This run uses the ASAP7 PDK with modified .lib files. The gates' delay, capacitance and power values were changed, so the results differ from those of the original ASAP7. The other PDK files (.lef, .gds, wire RC) are unchanged.

File: config.mk
export PLATFORM = asap7
export DESIGN_NAME = button_interface_flat
export DESIGN_NICKNAME = d
export VERILOG_FILES = /design/src/rtl/button_interface_if.sv /design/src/rtl/button_interface.sv /design/src/flat_wrapper.sv
export SDC_FILE = /design/constraint.sdc
export NUM_CORES = 1
export LEC_CHECK = 0
export BC_NLDM_LIB_FILES = /design/modified/asap7sc7p5t_AO_RVT_FF_nldm_211120.lib /design/modified/asap7sc7p5t_INVBUF_RVT_FF_nldm_220122.lib /design/modified/asap7sc7p5t_OA_RVT_FF_nldm_211120.lib /design/modified/asap7sc7p5t_SIMPLE_RVT_FF_nldm_211120.lib /design/modified/asap7sc7p5t_SEQ_RVT_FF_nldm_220123.lib
export BUFFER_PORTS_ARGS = -buffer_cell BUFx2_ASAP7_75t_R
export CAP_MARGIN = 20
export CORE_MARGIN = 1
export CORE_UTILIZATION = 40
export CORNER = BC
export DETAILED_ROUTE_END_ITERATION = 10
export GPL_TIMING_DRIVEN = 0
export HOLD_SLACK_MARGIN = 10.0
export PLACE_DENSITY = 0.67
export RECOVER_POWER = 25
export SKIP_CTS_REPAIR_TIMING = 1
export SYNTH_ARGS = -nofsm -noshare
export SYNTH_HDL_FRONTEND = slang
export SYNTH_SLANG_ARGS = --single-unit
export TNS_END_PERCENT = 50
File: constraint.sdc
# times in ps, capacitances in fF
create_clock -name clk -period 325 [get_ports clk]
set_input_delay 48.75 -clock clk [delete_from_list [all_inputs] [get_ports clk]]
set_output_delay 48.75 -clock clk [all_outputs]
set_load 1 [all_outputs]
File: src/rtl/button_interface_if.sv
// Decoder-side bus for the button window: clear-strobe/write-data in, register image out.
interface button_interface_if;
    logic        clear_we;
    logic [31:0] clear_data;
    logic [31:0] read_data;

    modport master (
        output clear_we,
        output clear_data,
        input  read_data
    );

    modport slave (
        input  clear_we,
        input  clear_data,
        output read_data
    );
endinterface

File: src/rtl/button_interface.sv
// Push-button peripheral: two-flop synchroniser, per-button debounce counter,
// sticky press flags cleared by write-one, combinational register image.
module button_interface #(
    parameter int N_BUTTONS       = 4,
    parameter int DEBOUNCE_CYCLES = 500000
) (
    input  logic                 clk,
    input  logic                 rst,
    input  logic [N_BUTTONS-1:0] buttons_in,
    button_interface_if.slave    bus
);

    localparam int CNT_W = $clog2(DEBOUNCE_CYCLES);
    localparam logic [CNT_W-1:0] CNT_LAST = CNT_W'(DEBOUNCE_CYCLES - 1);

    logic [N_BUTTONS-1:0] sync1;
    logic [N_BUTTONS-1:0] sync2;
    logic [N_BUTTONS-1:0] stable;
    logic [N_BUTTONS-1:0] pressed;
    logic [CNT_W-1:0]     cnt [N_BUTTONS];

    logic [N_BUTTONS-1:0] stable_nxt;
    logic [N_BUTTONS-1:0] pressed_nxt;
    logic [N_BUTTONS-1:0] rise;
    logic [N_BUTTONS-1:0] clear_mask;
    logic [CNT_W-1:0]     cnt_nxt [N_BUTTONS];

    // Only bits 16+i of the write data carry meaning; the rest are ignored.
    logic                 unused_clear_data;
    assign unused_clear_data = ^bus.clear_data;

    always_comb begin
        stable_nxt = stable;
        for (int i = 0; i < N_BUTTONS; i++) begin
            cnt_nxt[i] = '0;
            if (sync2[i] != stable[i]) begin
                if (cnt[i] == CNT_LAST) begin
                    stable_nxt[i] = sync2[i];
                end else begin
                    cnt_nxt[i] = cnt[i] + CNT_W'(1);
                end
            end
        end
    end

    // A rising stable edge on the same cycle as a clear keeps the flag set.
    always_comb begin
        rise        = stable_nxt & ~stable;
        clear_mask  = bus.clear_we ? bus.clear_data[16 +: N_BUTTONS] : '0;
        pressed_nxt = (pressed & ~clear_mask) | rise;
    end

    always_ff @(posedge clk or negedge rst) begin
        if (!rst) begin
            sync1   <= '0;
            sync2   <= '0;
            stable  <= '0;
            pressed <= '0;
            for (int i = 0; i < N_BUTTONS; i++) begin
                cnt[i] <= '0;
            end
        end else begin
            sync1   <= buttons_in;
            sync2   <= sync1;
            stable  <= stable_nxt;
            pressed <= pressed_nxt;
            for (int i = 0; i < N_BUTTONS; i++) begin
                cnt[i] <= cnt_nxt[i];
            end
        end
    end

    always_comb begin
        bus.read_data                   = '0;
        bus.read_data[N_BUTTONS-1:0]    = stable;
        bus.read_data[16 +: N_BUTTONS]  = pressed;
    end

endmodule
File: src/flat_wrapper.sv
// flat-port wrapper written by rule: the top's interface ports become plain ports
module button_interface_flat 
#(
    parameter int N_BUTTONS       = 4,
    parameter int DEBOUNCE_CYCLES = 500000
)
  (clk, rst, buttons_in, bus_clear_we, bus_clear_data, bus_read_data);
  button_interface_if bus_i ();
  input  logic clk;
  input  logic rst;
  input  logic [N_BUTTONS-1:0] buttons_in;
  input wire logic [$bits(bus_i.clear_we)-1:0] bus_clear_we;
  input wire logic [$bits(bus_i.clear_data)-1:0] bus_clear_data;
  output wire logic [$bits(bus_i.read_data)-1:0] bus_read_data;
  assign bus_i.clear_we = bus_clear_we;
  assign bus_i.clear_data = bus_clear_data;
  assign bus_read_data = bus_i.read_data;
  button_interface #(.N_BUTTONS(N_BUTTONS), .DEBOUNCE_CYCLES(DEBOUNCE_CYCLES)) u_core (.clk(clk), .rst(rst), .buttons_in(buttons_in), .bus(bus_i));
endmodule
File: asap7_excerpts/config.mk
# Some lines of asap7/config.mk
# The design's config.mk overrides what is set with ?=.
export DONT_USE_CELLS          = *x1p*_ASAP7* *xp*_ASAP7*
export DONT_USE_CELLS          += SDF* ICG*
export IO_PLACER_H             ?= M4
export IO_PLACER_V             ?= M5
export PLACE_DENSITY ?= 0.60
export MIN_ROUTING_LAYER       ?= M2
export MIN_CLK_ROUTING_LAYER   ?= M4
export MAX_ROUTING_LAYER       ?= M7
File: asap7_excerpts/tech.lef
# Some lines of asap7/lef/asap7_tech_1x_201209.lef
LAYER M2
  TYPE ROUTING ;
  DIRECTION HORIZONTAL ;
  WIDTH 0.018 ;
  PITCH 0.045 0.036 ;
END M2
LAYER M3
  TYPE ROUTING ;
  DIRECTION VERTICAL ;
  PITCH 0.036 ;
  WIDTH 0.018 ;
END M3
LAYER M4
  TYPE ROUTING ;
  DIRECTION HORIZONTAL ;
  PITCH 0.048 ;
  WIDTH 0.024 ;
END M4
LAYER M5
  TYPE ROUTING ;
  DIRECTION VERTICAL ;
  PITCH 0.048 ;
  WIDTH 0.024 ;
END M5
LAYER M6
  TYPE ROUTING ;
  DIRECTION HORIZONTAL ;
  PITCH 0.064 ;
  WIDTH 0.032 ;
END M6
LAYER M7
  TYPE ROUTING ;
  DIRECTION VERTICAL ;
  PITCH 0.064 ;
  WIDTH 0.032 ;
  TYPE ROUTING ;
  DIRECTION VERTICAL ;
END M7
# Some lines of asap7/lef/asap7sc7p5t_28_R_1x_220121a.lef
SITE asap7sc7p5t
  CLASS CORE ;
  SIZE 0.054 BY 0.270 ;
END asap7sc7p5t
File: asap7_excerpts/setRC.tcl
# Some lines of asap7/setRC.tcl
# kohm/um and fF/um, for estimates until the routed wires are extracted.
set_layer_rc -layer M2 -resistance 4.62311E-02 -capacitance 1.84542E-01
set_layer_rc -layer M3 -resistance 3.63251E-02 -capacitance 1.53955E-01
set_layer_rc -layer M4 -resistance 2.03083E-02 -capacitance 1.89434E-01
set_layer_rc -layer M5 -resistance 1.93005E-02 -capacitance 1.71593E-01
set_layer_rc -layer M6 -resistance 1.18619E-02 -capacitance 1.76146E-01
set_layer_rc -layer M7 -resistance 1.25311E-02 -capacitance 1.47030E-01
set_wire_rc -signal -resistance 3.23151E-02 -capacitance 1.73323E-01
set_wire_rc -clock -resistance 5.13971E-02 -capacitance 1.44549E-01
File: asap7_excerpts/modified/cells.lib
/* Modified .lib (not the original ASAP7 values) */
/* An excerpt, not the whole library; the values are the modified ones that the flow read. Cells:
   for some kinds of gate, the type with the most total area after synthesis. It also covers part of
   the worst setup path after synthesis. Delay tables are given for some arcs of that path, cut to
   the rows and columns near its slews and loads. The other tables are samples, cut to their first
   index points. All files have the units and conditions of the first. Other cells, attributes and
   tables are omitted. */
/* /design/modified/asap7sc7p5t_AO_RVT_FF_nldm_211120.lib (modified) */
library (asap7sc7p5t_AO_RVT_FF_nldm_211120) {
  delay_model : table_lookup;
  capacitive_load_unit (1,ff);
  leakage_power_unit : "1pW";
  time_unit : "1ps";
  voltage_unit : "1V";
  nom_voltage : 0.77;
  lu_table_template (delay_template_7x7_x1) {
    variable_1 : input_net_transition;
    variable_2 : total_output_net_capacitance;
  }
  cell (AO21x1_ASAP7_75t_R) {
    area : 0.08748;
    leakage_power () {
      value : 92.6771;
    }
    pin (Y) {
      direction : output;
      function : "(A1 * A2) + (B)";
      timing () {
        related_pin : "A1";
        timing_sense : positive_unate;
        timing_type : combinational;
        cell_rise (delay_template_7x7_x1) {
          index_1 ("5, 10, 20");
          index_2 ("0.72, 1.44, 2.88");
          values ( \
            "15.0127, 17.7822, 22.7429", \
            "16.0817, 18.8557, 23.8098", \
            "17.8515, 20.6763, 25.6831" \
          );
        }
      }
    }
    pin (A1) {
      direction : input;
      capacitance : 0.688209;
      rise_capacitance : 0.688209;
      fall_capacitance : 0.678873;
    }
    pin (A2) {
      direction : input;
      capacitance : 0.703932;
      rise_capacitance : 0.703932;
      fall_capacitance : 0.703741;
    }
    pin (B) {
      direction : input;
      capacitance : 0.704254;
      rise_capacitance : 0.695768;
      fall_capacitance : 0.704254;
    }
  }
}
/* /design/modified/asap7sc7p5t_INVBUF_RVT_FF_nldm_220122.lib (modified) */
library (asap7sc7p5t_INVBUF_RVT_FF_nldm_211120) {
  lu_table_template (delay_template_7x7_x1) {
    variable_1 : input_net_transition;
    variable_2 : total_output_net_capacitance;
  }
  cell (BUFx2_ASAP7_75t_R) {
    area : 0.0729;
    leakage_power () {
      value : 90.4577;
    }
    pin (Y) {
      direction : output;
      function : "A";
    }
    pin (A) {
      direction : input;
      capacitance : 0.623205;
      rise_capacitance : 0.623205;
      fall_capacitance : 0.622842;
    }
  }
  cell (BUFx6f_ASAP7_75t_R) {
    area : 0.1458;
    pin (Y) {
      direction : output;
      function : "A";
      timing () {
        related_pin : "A";
        timing_sense : positive_unate;
        timing_type : combinational;
        cell_fall (delay_template_7x7_x1) {
          index_1 ("10, 20");
          index_2 ("5.76, 11.52, 23.04");
          values ( \
            "15.1339, 17.9225, 22.8231", \
            "18.2655, 21.003, 25.9008" \
          );
        }
      }
    }
    pin (A) {
      direction : input;
      capacitance : 1.43981;
      rise_capacitance : 1.43981;
      fall_capacitance : 1.43599;
    }
  }
  cell (INVx1_ASAP7_75t_R) {
    area : 0.04374;
    leakage_power () {
      value : 43.0534;
    }
    pin (Y) {
      direction : output;
      function : "!A";
      timing () {
        related_pin : "A";
        timing_sense : negative_unate;
        timing_type : combinational;
        cell_rise (delay_template_7x7_x1) {
          index_1 ("5, 10");
          index_2 ("0.72, 1.44");
          values ( \
            "6.38359, 8.81087", \
            "8.20021, 10.8778" \
          );
        }
      }
    }
    pin (A) {
      direction : input;
      capacitance : 0.512787;
      rise_capacitance : 0.512759;
      fall_capacitance : 0.512787;
    }
  }
}
/* /design/modified/asap7sc7p5t_OA_RVT_FF_nldm_211120.lib (modified) */
library (asap7sc7p5t_OA_RVT_FF_nldm_211120) {
  lu_table_template (delay_template_7x7_x1) {
    variable_1 : input_net_transition;
    variable_2 : total_output_net_capacitance;
  }
  cell (OAI21x1_ASAP7_75t_R) {
    area : 0.11664;
    leakage_power () {
      value : 94.3218;
    }
    pin (Y) {
      direction : output;
      function : "(!A1 * !A2) + (!B)";
      timing () {
        related_pin : "A1";
        timing_sense : negative_unate;
        timing_type : combinational;
        cell_rise (delay_template_7x7_x1) {
          index_1 ("5, 10");
          index_2 ("0.72, 1.44, 2.88");
          values ( \
            "8.23403, 10.3032, 14.3068", \
            "9.85988, 11.8966, 15.9124" \
          );
        }
      }
    }
    pin (A1) {
      direction : input;
      capacitance : 1.42509;
      rise_capacitance : 1.42509;
      fall_capacitance : 1.40866;
    }
    pin (A2) {
      direction : input;
      capacitance : 1.24076;
      rise_capacitance : 1.23925;
      fall_capacitance : 1.24076;
    }
    pin (B) {
      direction : input;
      capacitance : 1.58572;
      rise_capacitance : 1.58501;
      fall_capacitance : 1.58572;
    }
  }
}
/* /design/modified/asap7sc7p5t_SIMPLE_RVT_FF_nldm_211120.lib (modified) */
library (asap7sc7p5t_SIMPLE_RVT_FF_nldm_250407) {
  lu_table_template (delay_template_7x7) {
    variable_1 : input_net_transition;
    variable_2 : total_output_net_capacitance;
  }
  power_lut_template (power_template_7x7) {
    variable_1 : input_transition_time;
    variable_2 : total_output_net_capacitance;
  }
  cell (AND2x2_ASAP7_75t_R) {
    area : 0.08748;
    pin (Y) {
      direction : output;
      function : "(A * B)";
      timing () {
        related_pin : "B";
        timing_sense : positive_unate;
        timing_type : combinational;
        cell_rise (delay_template_7x7) {
          index_1 ("5, 10");
          index_2 ("1.44, 2.88");
          values ( \
            "10.4779, 12.2861", \
            "11.5253, 13.3257" \
          );
        }
      }
    }
    pin (A) {
      direction : input;
      capacitance : 0.644701;
      rise_capacitance : 0.644701;
      fall_capacitance : 0.631829;
    }
    pin (B) {
      direction : input;
      capacitance : 0.657793;
      rise_capacitance : 0.656798;
      fall_capacitance : 0.657793;
    }
  }
  cell (AND3x1_ASAP7_75t_R) {
    area : 0.08748;
    cell_leakage_power : 81.8925;
    leakage_power () {
      value : 81.8925;
    }
    pin (Y) {
      direction : output;
      function : "(A * B * C)";
      internal_power () {
        related_pin : "C";
        rise_power (power_template_7x7) {
          index_1 ("5, 10");
          index_2 ("0.72, 1.44");
          values ( \
            "0.60837, 0.624891", \
            "0.590431, 0.606774" \
          );
        }
      }
    }
    pin (A) {
      direction : input;
      capacitance : 0.744787;
      rise_capacitance : 0.743761;
      fall_capacitance : 0.744787;
    }
    pin (B) {
      direction : input;
      capacitance : 0.69819;
      rise_capacitance : 0.69819;
      fall_capacitance : 0.685455;
    }
    pin (C) {
      direction : input;
      capacitance : 0.735775;
      rise_capacitance : 0.735775;
      fall_capacitance : 0.722165;
    }
  }
  cell (NAND2x1_ASAP7_75t_R) {
    area : 0.08748;
    cell_leakage_power : 117.567;
    leakage_power () {
      value : 117.567;
    }
    pin (Y) {
      direction : output;
      function : "(!A) + (!B)";
      timing () {
        related_pin : "A";
        timing_sense : negative_unate;
        timing_type : combinational;
        cell_rise (delay_template_7x7) {
          index_1 ("5, 10, 20");
          index_2 ("0.72, 1.44");
          values ( \
            "6.5917, 8.29362", \
            "7.98488, 9.69697", \
            "10.4502, 12.4873" \
          );
        }
      }
      internal_power () {
        related_pin : "B";
        rise_power (power_template_7x7) {
          index_1 ("5, 10, 20");
          index_2 ("0.72, 1.44");
          values ( \
            "0.349639, 0.382269", \
            "0.318892, 0.347201", \
            "0.308021, 0.324957" \
          );
        }
      }
    }
    pin (A) {
      direction : input;
      capacitance : 1.24083;
      rise_capacitance : 1.24083;
      fall_capacitance : 1.20211;
    }
    pin (B) {
      direction : input;
      capacitance : 1.24263;
      rise_capacitance : 1.24078;
      fall_capacitance : 1.24263;
    }
  }
  cell (NOR2x1_ASAP7_75t_R) {
    area : 0.08748;
    cell_leakage_power : 42.6618;
    leakage_power () {
      value : 42.6618;
    }
    pin (Y) {
      direction : output;
      function : "(!A * !B)";
      timing () {
        related_pin : "A";
        timing_sense : negative_unate;
        timing_type : combinational;
        cell_rise (delay_template_7x7) {
          index_1 ("5, 10");
          index_2 ("0.72, 1.44");
          values ( \
            "6.24663, 7.9858", \
            "7.36866, 9.16334" \
          );
        }
      }
    }
    pin (A) {
      direction : input;
      capacitance : 1.19838;
      rise_capacitance : 1.15803;
      fall_capacitance : 1.19838;
    }
    pin (B) {
      direction : input;
      capacitance : 1.21461;
      rise_capacitance : 1.21461;
      fall_capacitance : 1.21245;
    }
  }
  cell (OR3x1_ASAP7_75t_R) {
    area : 0.08748;
    cell_leakage_power : 75.719;
    leakage_power () {
      value : 75.719;
    }
    pin (Y) {
      direction : output;
      function : "(A) + (B) + (C)";
      timing () {
        related_pin : "C";
        timing_sense : positive_unate;
        timing_type : combinational;
        cell_fall (delay_template_7x7) {
          index_1 ("20, 40");
          index_2 ("0.72, 1.44");
          values ( \
            "25.0154, 27.8762", \
            "27.8727, 30.8279" \
          );
        }
      }
    }
    pin (A) {
      direction : input;
      capacitance : 0.614473;
      rise_capacitance : 0.614473;
      fall_capacitance : 0.613319;
    }
    pin (B) {
      direction : input;
      capacitance : 0.576396;
      rise_capacitance : 0.565372;
      fall_capacitance : 0.576396;
    }
    pin (C) {
      direction : input;
      capacitance : 0.607492;
      rise_capacitance : 0.595173;
      fall_capacitance : 0.607492;
    }
  }
  cell (OR5x1_ASAP7_75t_R) {
    area : 0.11664;
    pin (Y) {
      direction : output;
      function : "(A) + (B) + (C) + (D) + (E)";
      timing () {
        related_pin : "E";
        timing_sense : positive_unate;
        timing_type : combinational;
        cell_fall (delay_template_7x7) {
          index_1 ("20, 40");
          index_2 ("2.88, 5.76");
          values ( \
            "47.1781, 56.6777", \
            "49.8636, 59.3986" \
          );
        }
      }
    }
    pin (A) {
      direction : input;
      capacitance : 0.5333;
      rise_capacitance : 0.5333;
      fall_capacitance : 0.53151;
    }
    pin (B) {
      direction : input;
      capacitance : 0.491129;
      rise_capacitance : 0.480419;
      fall_capacitance : 0.491129;
    }
    pin (C) {
      direction : input;
      capacitance : 0.489246;
      rise_capacitance : 0.478015;
      fall_capacitance : 0.489246;
    }
    pin (D) {
      direction : input;
      capacitance : 0.489627;
      rise_capacitance : 0.477525;
      fall_capacitance : 0.489627;
    }
    pin (E) {
      direction : input;
      capacitance : 0.52795;
      rise_capacitance : 0.515077;
      fall_capacitance : 0.52795;
    }
  }
  cell (TIEHIx1_ASAP7_75t_R) {
    area : 0.04374;
    cell_leakage_power : 0.985924;
    leakage_power () {
      value : 0.985924;
    }
    pin (H) {
      direction : output;
      function : "1";
    }
  }
  cell (XOR2x2_ASAP7_75t_R) {
    area : 0.16038;
    cell_leakage_power : 321.749;
    leakage_power () {
      value : 321.749;
    }
    pin (Y) {
      direction : output;
      function : "(A * !B) + (!A * B)";
      timing () {
        related_pin : "B";
        timing_sense : non_unate;
        timing_type : combinational;
        cell_rise (delay_template_7x7) {
          index_1 ("10, 20, 40");
          index_2 ("1.44, 2.88");
          values ( \
            "19.8058, 21.8539", \
            "22.1148, 24.161", \
            "25.5693, 27.6064" \
          );
        }
      }
    }
    pin (A) {
      direction : input;
      capacitance : 1.08545;
      rise_capacitance : 1.0014;
      fall_capacitance : 1.08545;
    }
    pin (B) {
      direction : input;
      capacitance : 1.1791;
      rise_capacitance : 1.1791;
      fall_capacitance : 1.17197;
    }
  }
}
/* /design/modified/asap7sc7p5t_SEQ_RVT_FF_nldm_220123.lib (modified) */
library (asap7sc7p5t_SEQ_RVT_FF_nldm_220123) {
  lu_table_template (delay_template_7x7) {
    variable_1 : input_net_transition;
    variable_2 : total_output_net_capacitance;
  }
  power_lut_template (passive_power_template_7x1) {
    variable_1 : input_transition_time;
  }
  cell (DFFASRHQNx1_ASAP7_75t_R) {
    area : 0.37908;
    leakage_power () {
      value : 310.794;
    }
    pin (QN) {
      direction : output;
      function : "IQN";
      timing () {
        related_pin : "CLK";
        timing_sense : non_unate;
        timing_type : rising_edge;
        cell_fall (delay_template_7x7) {
          index_1 ("5, 10, 20");
          index_2 ("2.88, 5.76, 11.52");
          values ( \
            "35.535, 42.8563, 54.6635", \
            "36.7038, 44.0229, 55.8297", \
            "38.8353, 46.1548, 57.9595" \
          );
        }
      }
    }
    pin (CLK) {
      direction : input;
      capacitance : 0.56353;
      rise_capacitance : 0.56353;
      fall_capacitance : 0.563313;
      internal_power () {
        when : "(!D * !RESETN * !SETN * !QN)";
        rise_power (passive_power_template_7x1) {
          index_1 ("5, 10");
          values ( \
            "0.52182, 0.51427" \
          );
        }
      }
    }
    pin (D) {
      direction : input;
      capacitance : 0.69824;
      rise_capacitance : 0.69824;
      fall_capacitance : 0.694972;
    }
    pin (RESETN) {
      direction : input;
      capacitance : 0.899258;
      rise_capacitance : 0.899258;
      fall_capacitance : 0.896339;
    }
    pin (SETN) {
      direction : input;
      capacitance : 1.3042;
      rise_capacitance : 1.30156;
      fall_capacitance : 1.3042;
    }
    ff (IQN,IQNN) {
      clear : "!SETN";
      clocked_on : "CLK";
      next_state : "!D";
      preset : "!RESETN";
    }
  }
}
The following results are with the modified .lib, not the original.
* Cells and area after synthesis, for the excerpt's cell types
** Cells by type
- DFFASRHQNx1 :: count 92, area of all instances 34.875 sq um
- AND3x1 :: count 56, area of all instances 4.899 sq um
- NAND2x1 :: count 54, area of all instances 4.724 sq um
- OR3x1 :: count 34, area of all instances 2.974 sq um
- BUFx2 :: count 31, area of all instances 2.260 sq um
- XOR2x2 :: count 14, area of all instances 2.245 sq um
- AND2x2 :: count 20, area of all instances 1.750 sq um
- INVx1 :: count 35, area of all instances 1.531 sq um
- OR5x1 :: count 11, area of all instances 1.283 sq um
- OAI21x1 :: count 10, area of all instances 1.166 sq um
- NOR2x1 :: count 8, area of all instances 0.700 sq um
- AO21x1 :: count 5, area of all instances 0.437 sq um
- BUFx6f :: count 1, area of all instances 0.146 sq um
- TIEHIx1 :: count 1, area of all instances 0.044 sq um
- types not in the excerpt (11) :: count 63, area of all instances 6.488 sq um
- total :: count 435, area of all instances 65.523 sq um

* Slew, load and delay along the worst setup path after synthesis
No wires, ideal clock.
** Launch
- Kind :: reg-to-reg
- Launch clock arrival :: 0.0 ps
** Arcs
- DFFASRHQNx1 :: arc CLK to QN, edge in and out rise to fall, input slew 0.0 ps, fanout 5, load 4.29 fF, cell delay 38.0 ps, arrival at the output 38.0 ps
- OR5x1 :: arc E to Y, edge in and out fall to fall, input slew 25.5 ps, fanout 6, load 4.14 fF, cell delay 52.1 ps, arrival at the output 90.0 ps
- OR3x1 :: arc C to Y, edge in and out fall to fall, input slew 32.1 ps, fanout 1, load 1.44 fF, cell delay 29.6 ps, arrival at the output 119.7 ps
- BUFx6f :: arc A to Y, edge in and out fall to fall, input slew 14.0 ps, fanout 9, load 6.43 fF, cell delay 16.7 ps, arrival at the output 136.4 ps
- OR4x1 :: arc C to Y, edge in and out fall to fall, input slew 9.1 ps, fanout 4, load 3.71 fF, cell delay 39.9 ps, arrival at the output 176.2 ps
- XOR2x2 :: arc B to Y, edge in and out fall to rise, input slew 27.6 ps, fanout 1, load 0.66 fF, cell delay 22.3 ps, arrival at the output 198.5 ps
- AND2x2 :: arc B to Y, edge in and out rise to rise, input slew 5.5 ps, fanout 1, load 0.70 fF, cell delay 9.6 ps, arrival at the output 208.2 ps
** At the end point
- Arrival time :: 208.2 ps
- Required time :: 314.0 ps
- Path slack :: 105.8 ps

The following results are with the modified .lib, not the original.
==> results.tsv <==
stage	metric	value	unit
run_status	status	completed	
floorplanning	die_w	14.8	um
critical_path	crit_path_start_kind	flip-flop	
global_routing	first_global_vias	3902	
sta	final.period_utilization	72.0	%
logic_synthesis	synth.area.top_cells	DFFASRHQNx1, AND3x1, NAND2x1	
route	routed_wl	1070	um
global_routing	grt.m4_usage	2.79	%
logic_synthesis	synth_cells	435	
route	viasPerCell	6.12	
logic_synthesis	yosysUniqueCellTypes	25	
sta	fin_skew	3.87	ps
route	drc	0	
logic_synthesis	synth_top_cell_area_share	53.2	%
sta	max_slew.worst_pin.slew	141	ps
layout	drive_gt1_share	24.3	%
layout	area_growth	18.1	%
clocking	cts.clk_slew.worst_paths	23	ps
critical_path	crit_chain	OR5x1 > OR3x1 > BUFx6f > OR4x1 > XOR2x2 > AND2x2	
global_routing	busiest_layer	M2	
route	wl_per_cell	1.56	um
logic_synthesis	synthArstFlopShare	100	%
logic_synthesis	synth_seq_cells	92	
sta	fin_setup_tns	0	ps
sta	rsz0062_at_grt	no	
power_and_ir_drop	leakage	46.7	nW
logic_synthesis	synth_most_common_cell	DFFASRHQNx1	
logic_synthesis	netlist_area	65.5	sq um
logic_synthesis	avgSynthCellArea	0.151	sq um
critical_path	critPathSlowestCell	OR5x1	
critical_path	critPathKind	flip-flop to flip-flop	
clocking	clock-sinks	92	
route	vias	4203	
placement	pre_cts_slack	95.8	ps
floorplanning	rows	47	
critical_path	arrival	274	ps
global_routing	grt_overflow_total	0	
clocking	cts_max_level	3	
route	first_pass_iters	2	
global_routing	grt_max_degree	36	
sta	fin_worst_hold_slack	17.9	ps
logic_synthesis	ys.flop_type	DFFASRHQNx1	
clocking	cts_tree	built	
logic_synthesis	yosysTopAreaCell	DFFASRHQNx1	
logic_synthesis	yosysSeqAreaShare	53.2	%
sta	slew_violations	0	
floorplanning	die_h	14.8	um
sta	min_period	234	ps
floorplanning	dieArea	219	sq um
clocking	clkLatencyLatePin	51	ps
global_routing	grt_use_m3	12.1	%
sta	setup-violations-final	0	
critical_path	critPathMaxStageDelay	54	ps
critical_path	cp-end-kind	flip-flop	
critical_path	path_max_fanout	9	
placement	place.gp.congestion	0.512	
floorplanning	start_util	40.5	%
clocking	clockRootBuffer	BUFx4	
logic_synthesis	synth_warnings	1	
sta	slew_headroom	55.8	%
placement	dp_hpwl	773	um
route	drtIter0Drc	86	
clocking	cts_made_buffers	9	
critical_path	path_buf_inv	1	
run	cap_viol_max_count	0	
floorplanning	coreArea	162	sq um
layout	nets	627	
critical_path	crit_required	365	ps
placement	numPortBuffers	18	
min_path	hp-class	input port to flip-flop	
sta	hold_violations	0	
global_routing	grt_pass1_wl	1790	um
sta	setup_ws	91.1	ps
critical_path	cp_top_family	simple AND/OR/NAND/NOR gates	
power_and_ir_drop	peakVddDrop	0.00376	V
floorplanning	pin_count	71	
layout	n_antenna_cell	0	
sta	fmax	4.27	GHz
global_routing	grtUsagem2	14.5	%
route	ant_nets	0	
global_routing	gr-usage-all-layers	6.32	%
power_and_ir_drop	powerDensity	10300	nW/um^2
clocking	cts_buffer_depth	2	
logic_synthesis	synth_common_cells	DFFASRHQNx1, AND3x1, NAND2x1, INVx1, OR3x1	
[flip-flops by register name, indices dropped and copies added, names as in the netlist]
| signal | count |
|---|---|
| u_core.sync1 | 4 |
| u_core.stable | 4 |
| u_core.sync2 | 4 |
| u_core.pressed | 4 |
| u_core.cnt | 76 |
[layout make-up]
cell class	count	area, sq um
Fill cell	852	84.3
Sequential cell	92	34.9
Multi-Input combinational cell	274	26.6
Tie cell	116	5.07
Tap cell	94	2.74
Buffer	32	2.41
Timing Repair Buffer	28	2.04
Inverter	35	1.53
Clock buffer	10	1.36
Clock inverter	6	0.758
[kinds of logic after synthesis]
logic type,Yosys count,share of synthesized area [%]
AOI/OAI and AO/OA,24,3.94
xor gates and xnor gates,19,4.65
and+or+nand+nor,231,32.0
other,2,0.134
DFF,92,53.2
buffers and inverters,67,6.01
[metal layers]
layer,routed length [um],vias up
M1,-,1628
M2,433,2369
M3,523,171
M4,82,35
M5,32,0
M6,0,0
M7,0,-
[worst register-to-register path, stage delays in order (launching register included)]
cell and delay, ps:
DFFASRHQNx1 44, OR5x1 55, OR3x1 31, BUFx6f 17, OR4x1 42, XOR2x2 23
AND2x2 10
[per-stage QoR]
| stage | util (%) | total power, W | instance area (sq um) | cells |
|---|---|---|---|---|
| after floorplan | - | 0.000465 | 70.5 | 549 |
| after global placement | 46.1 | 0.000481 | 74.6 | 661 |
| after CTS | 47.8 | 0.000803 | 77.3 | 679 |
| after detailed placement | 46.5 | 0.000486 | 75.2 | 663 |
| after global routing | 47.9 | 0.000816 | 77.4 | 687 |
| final | 47.9 | 0.000796 | 77.4 | 687 |
[power by group]
part | leakage [nW] | switching, W | internal [W]
clock | 1.73 | 0.000164 | 0.000160
combinational | 29.7 | 0.0000376 | 0.0000332
sequential | 15.3 | 0.00000836 | 0.000393
total | 46.7 | 0.000210 | 0.000586
[path summary, 6_finish.rpt]
path | start | end | slack [ps] | depth (start not counted)
hold / removal | bus_clear_data[17] | u_core.pressed[1] | 18 | 3
setup / recovery | u_core.cnt[0] | u_core.cnt[17] | 91 | 6
min in group asynchronous | rst | u_core.cnt[69] | 23 | 1
hold reg to reg | u_core.sync1[1] | u_core.sync2[1] | 24 | 1
setup reg to reg | u_core.cnt[0] | u_core.cnt[17] | 91 | 6
max in group asynchronous | rst | u_core.cnt[40] | 195 | 2
[cell usage in the layout, fill, tap and decap left out]
| cell | synthesis | final |
|---|---|---|
| AND2x2 | 20 | 20 |
| AND3x1 | 56 | 56 |
| AND3x2 | 1 | 1 |
| AND4x1 | 9 | 9 |
| AND5x1 | 3 | 3 |
| AO21x1 | 5 | 5 |
| AOI21x1 | 3 | 3 |
| BUFx2 | 31 | 59 |
| BUFx24 | 0 | 1 |
| BUFx4 | 0 | 9 |
| BUFx6f | 1 | 1 |
| CKINVDCx6p67 | 0 | 1 |
| DFFASRHQNx1 | 92 | 92 |
| INVx1 | 35 | 36 |
| INVx3 | 0 | 3 |
| INVx8 | 0 | 1 |
| NAND2x1 | 54 | 54 |
| NOR2x1 | 8 | 8 |
| NOR3x1 | 1 | 1 |
| OA211x2 | 1 | 1 |
| OA21x2 | 5 | 5 |
| OAI21x1 | 10 | 10 |
| OR2x2 | 23 | 23 |
| OR3x1 | 34 | 34 |
| OR4x1 | 11 | 11 |
| OR5x1 | 11 | 11 |
| TIEHIx1 | 1 | 92 |
| TIELOx1 | 1 | 24 |
| XNOR2x2 | 5 | 5 |
| XOR2x2 | 14 | 14 |
No activity file was read; power rests on OpenSTA's default activity.
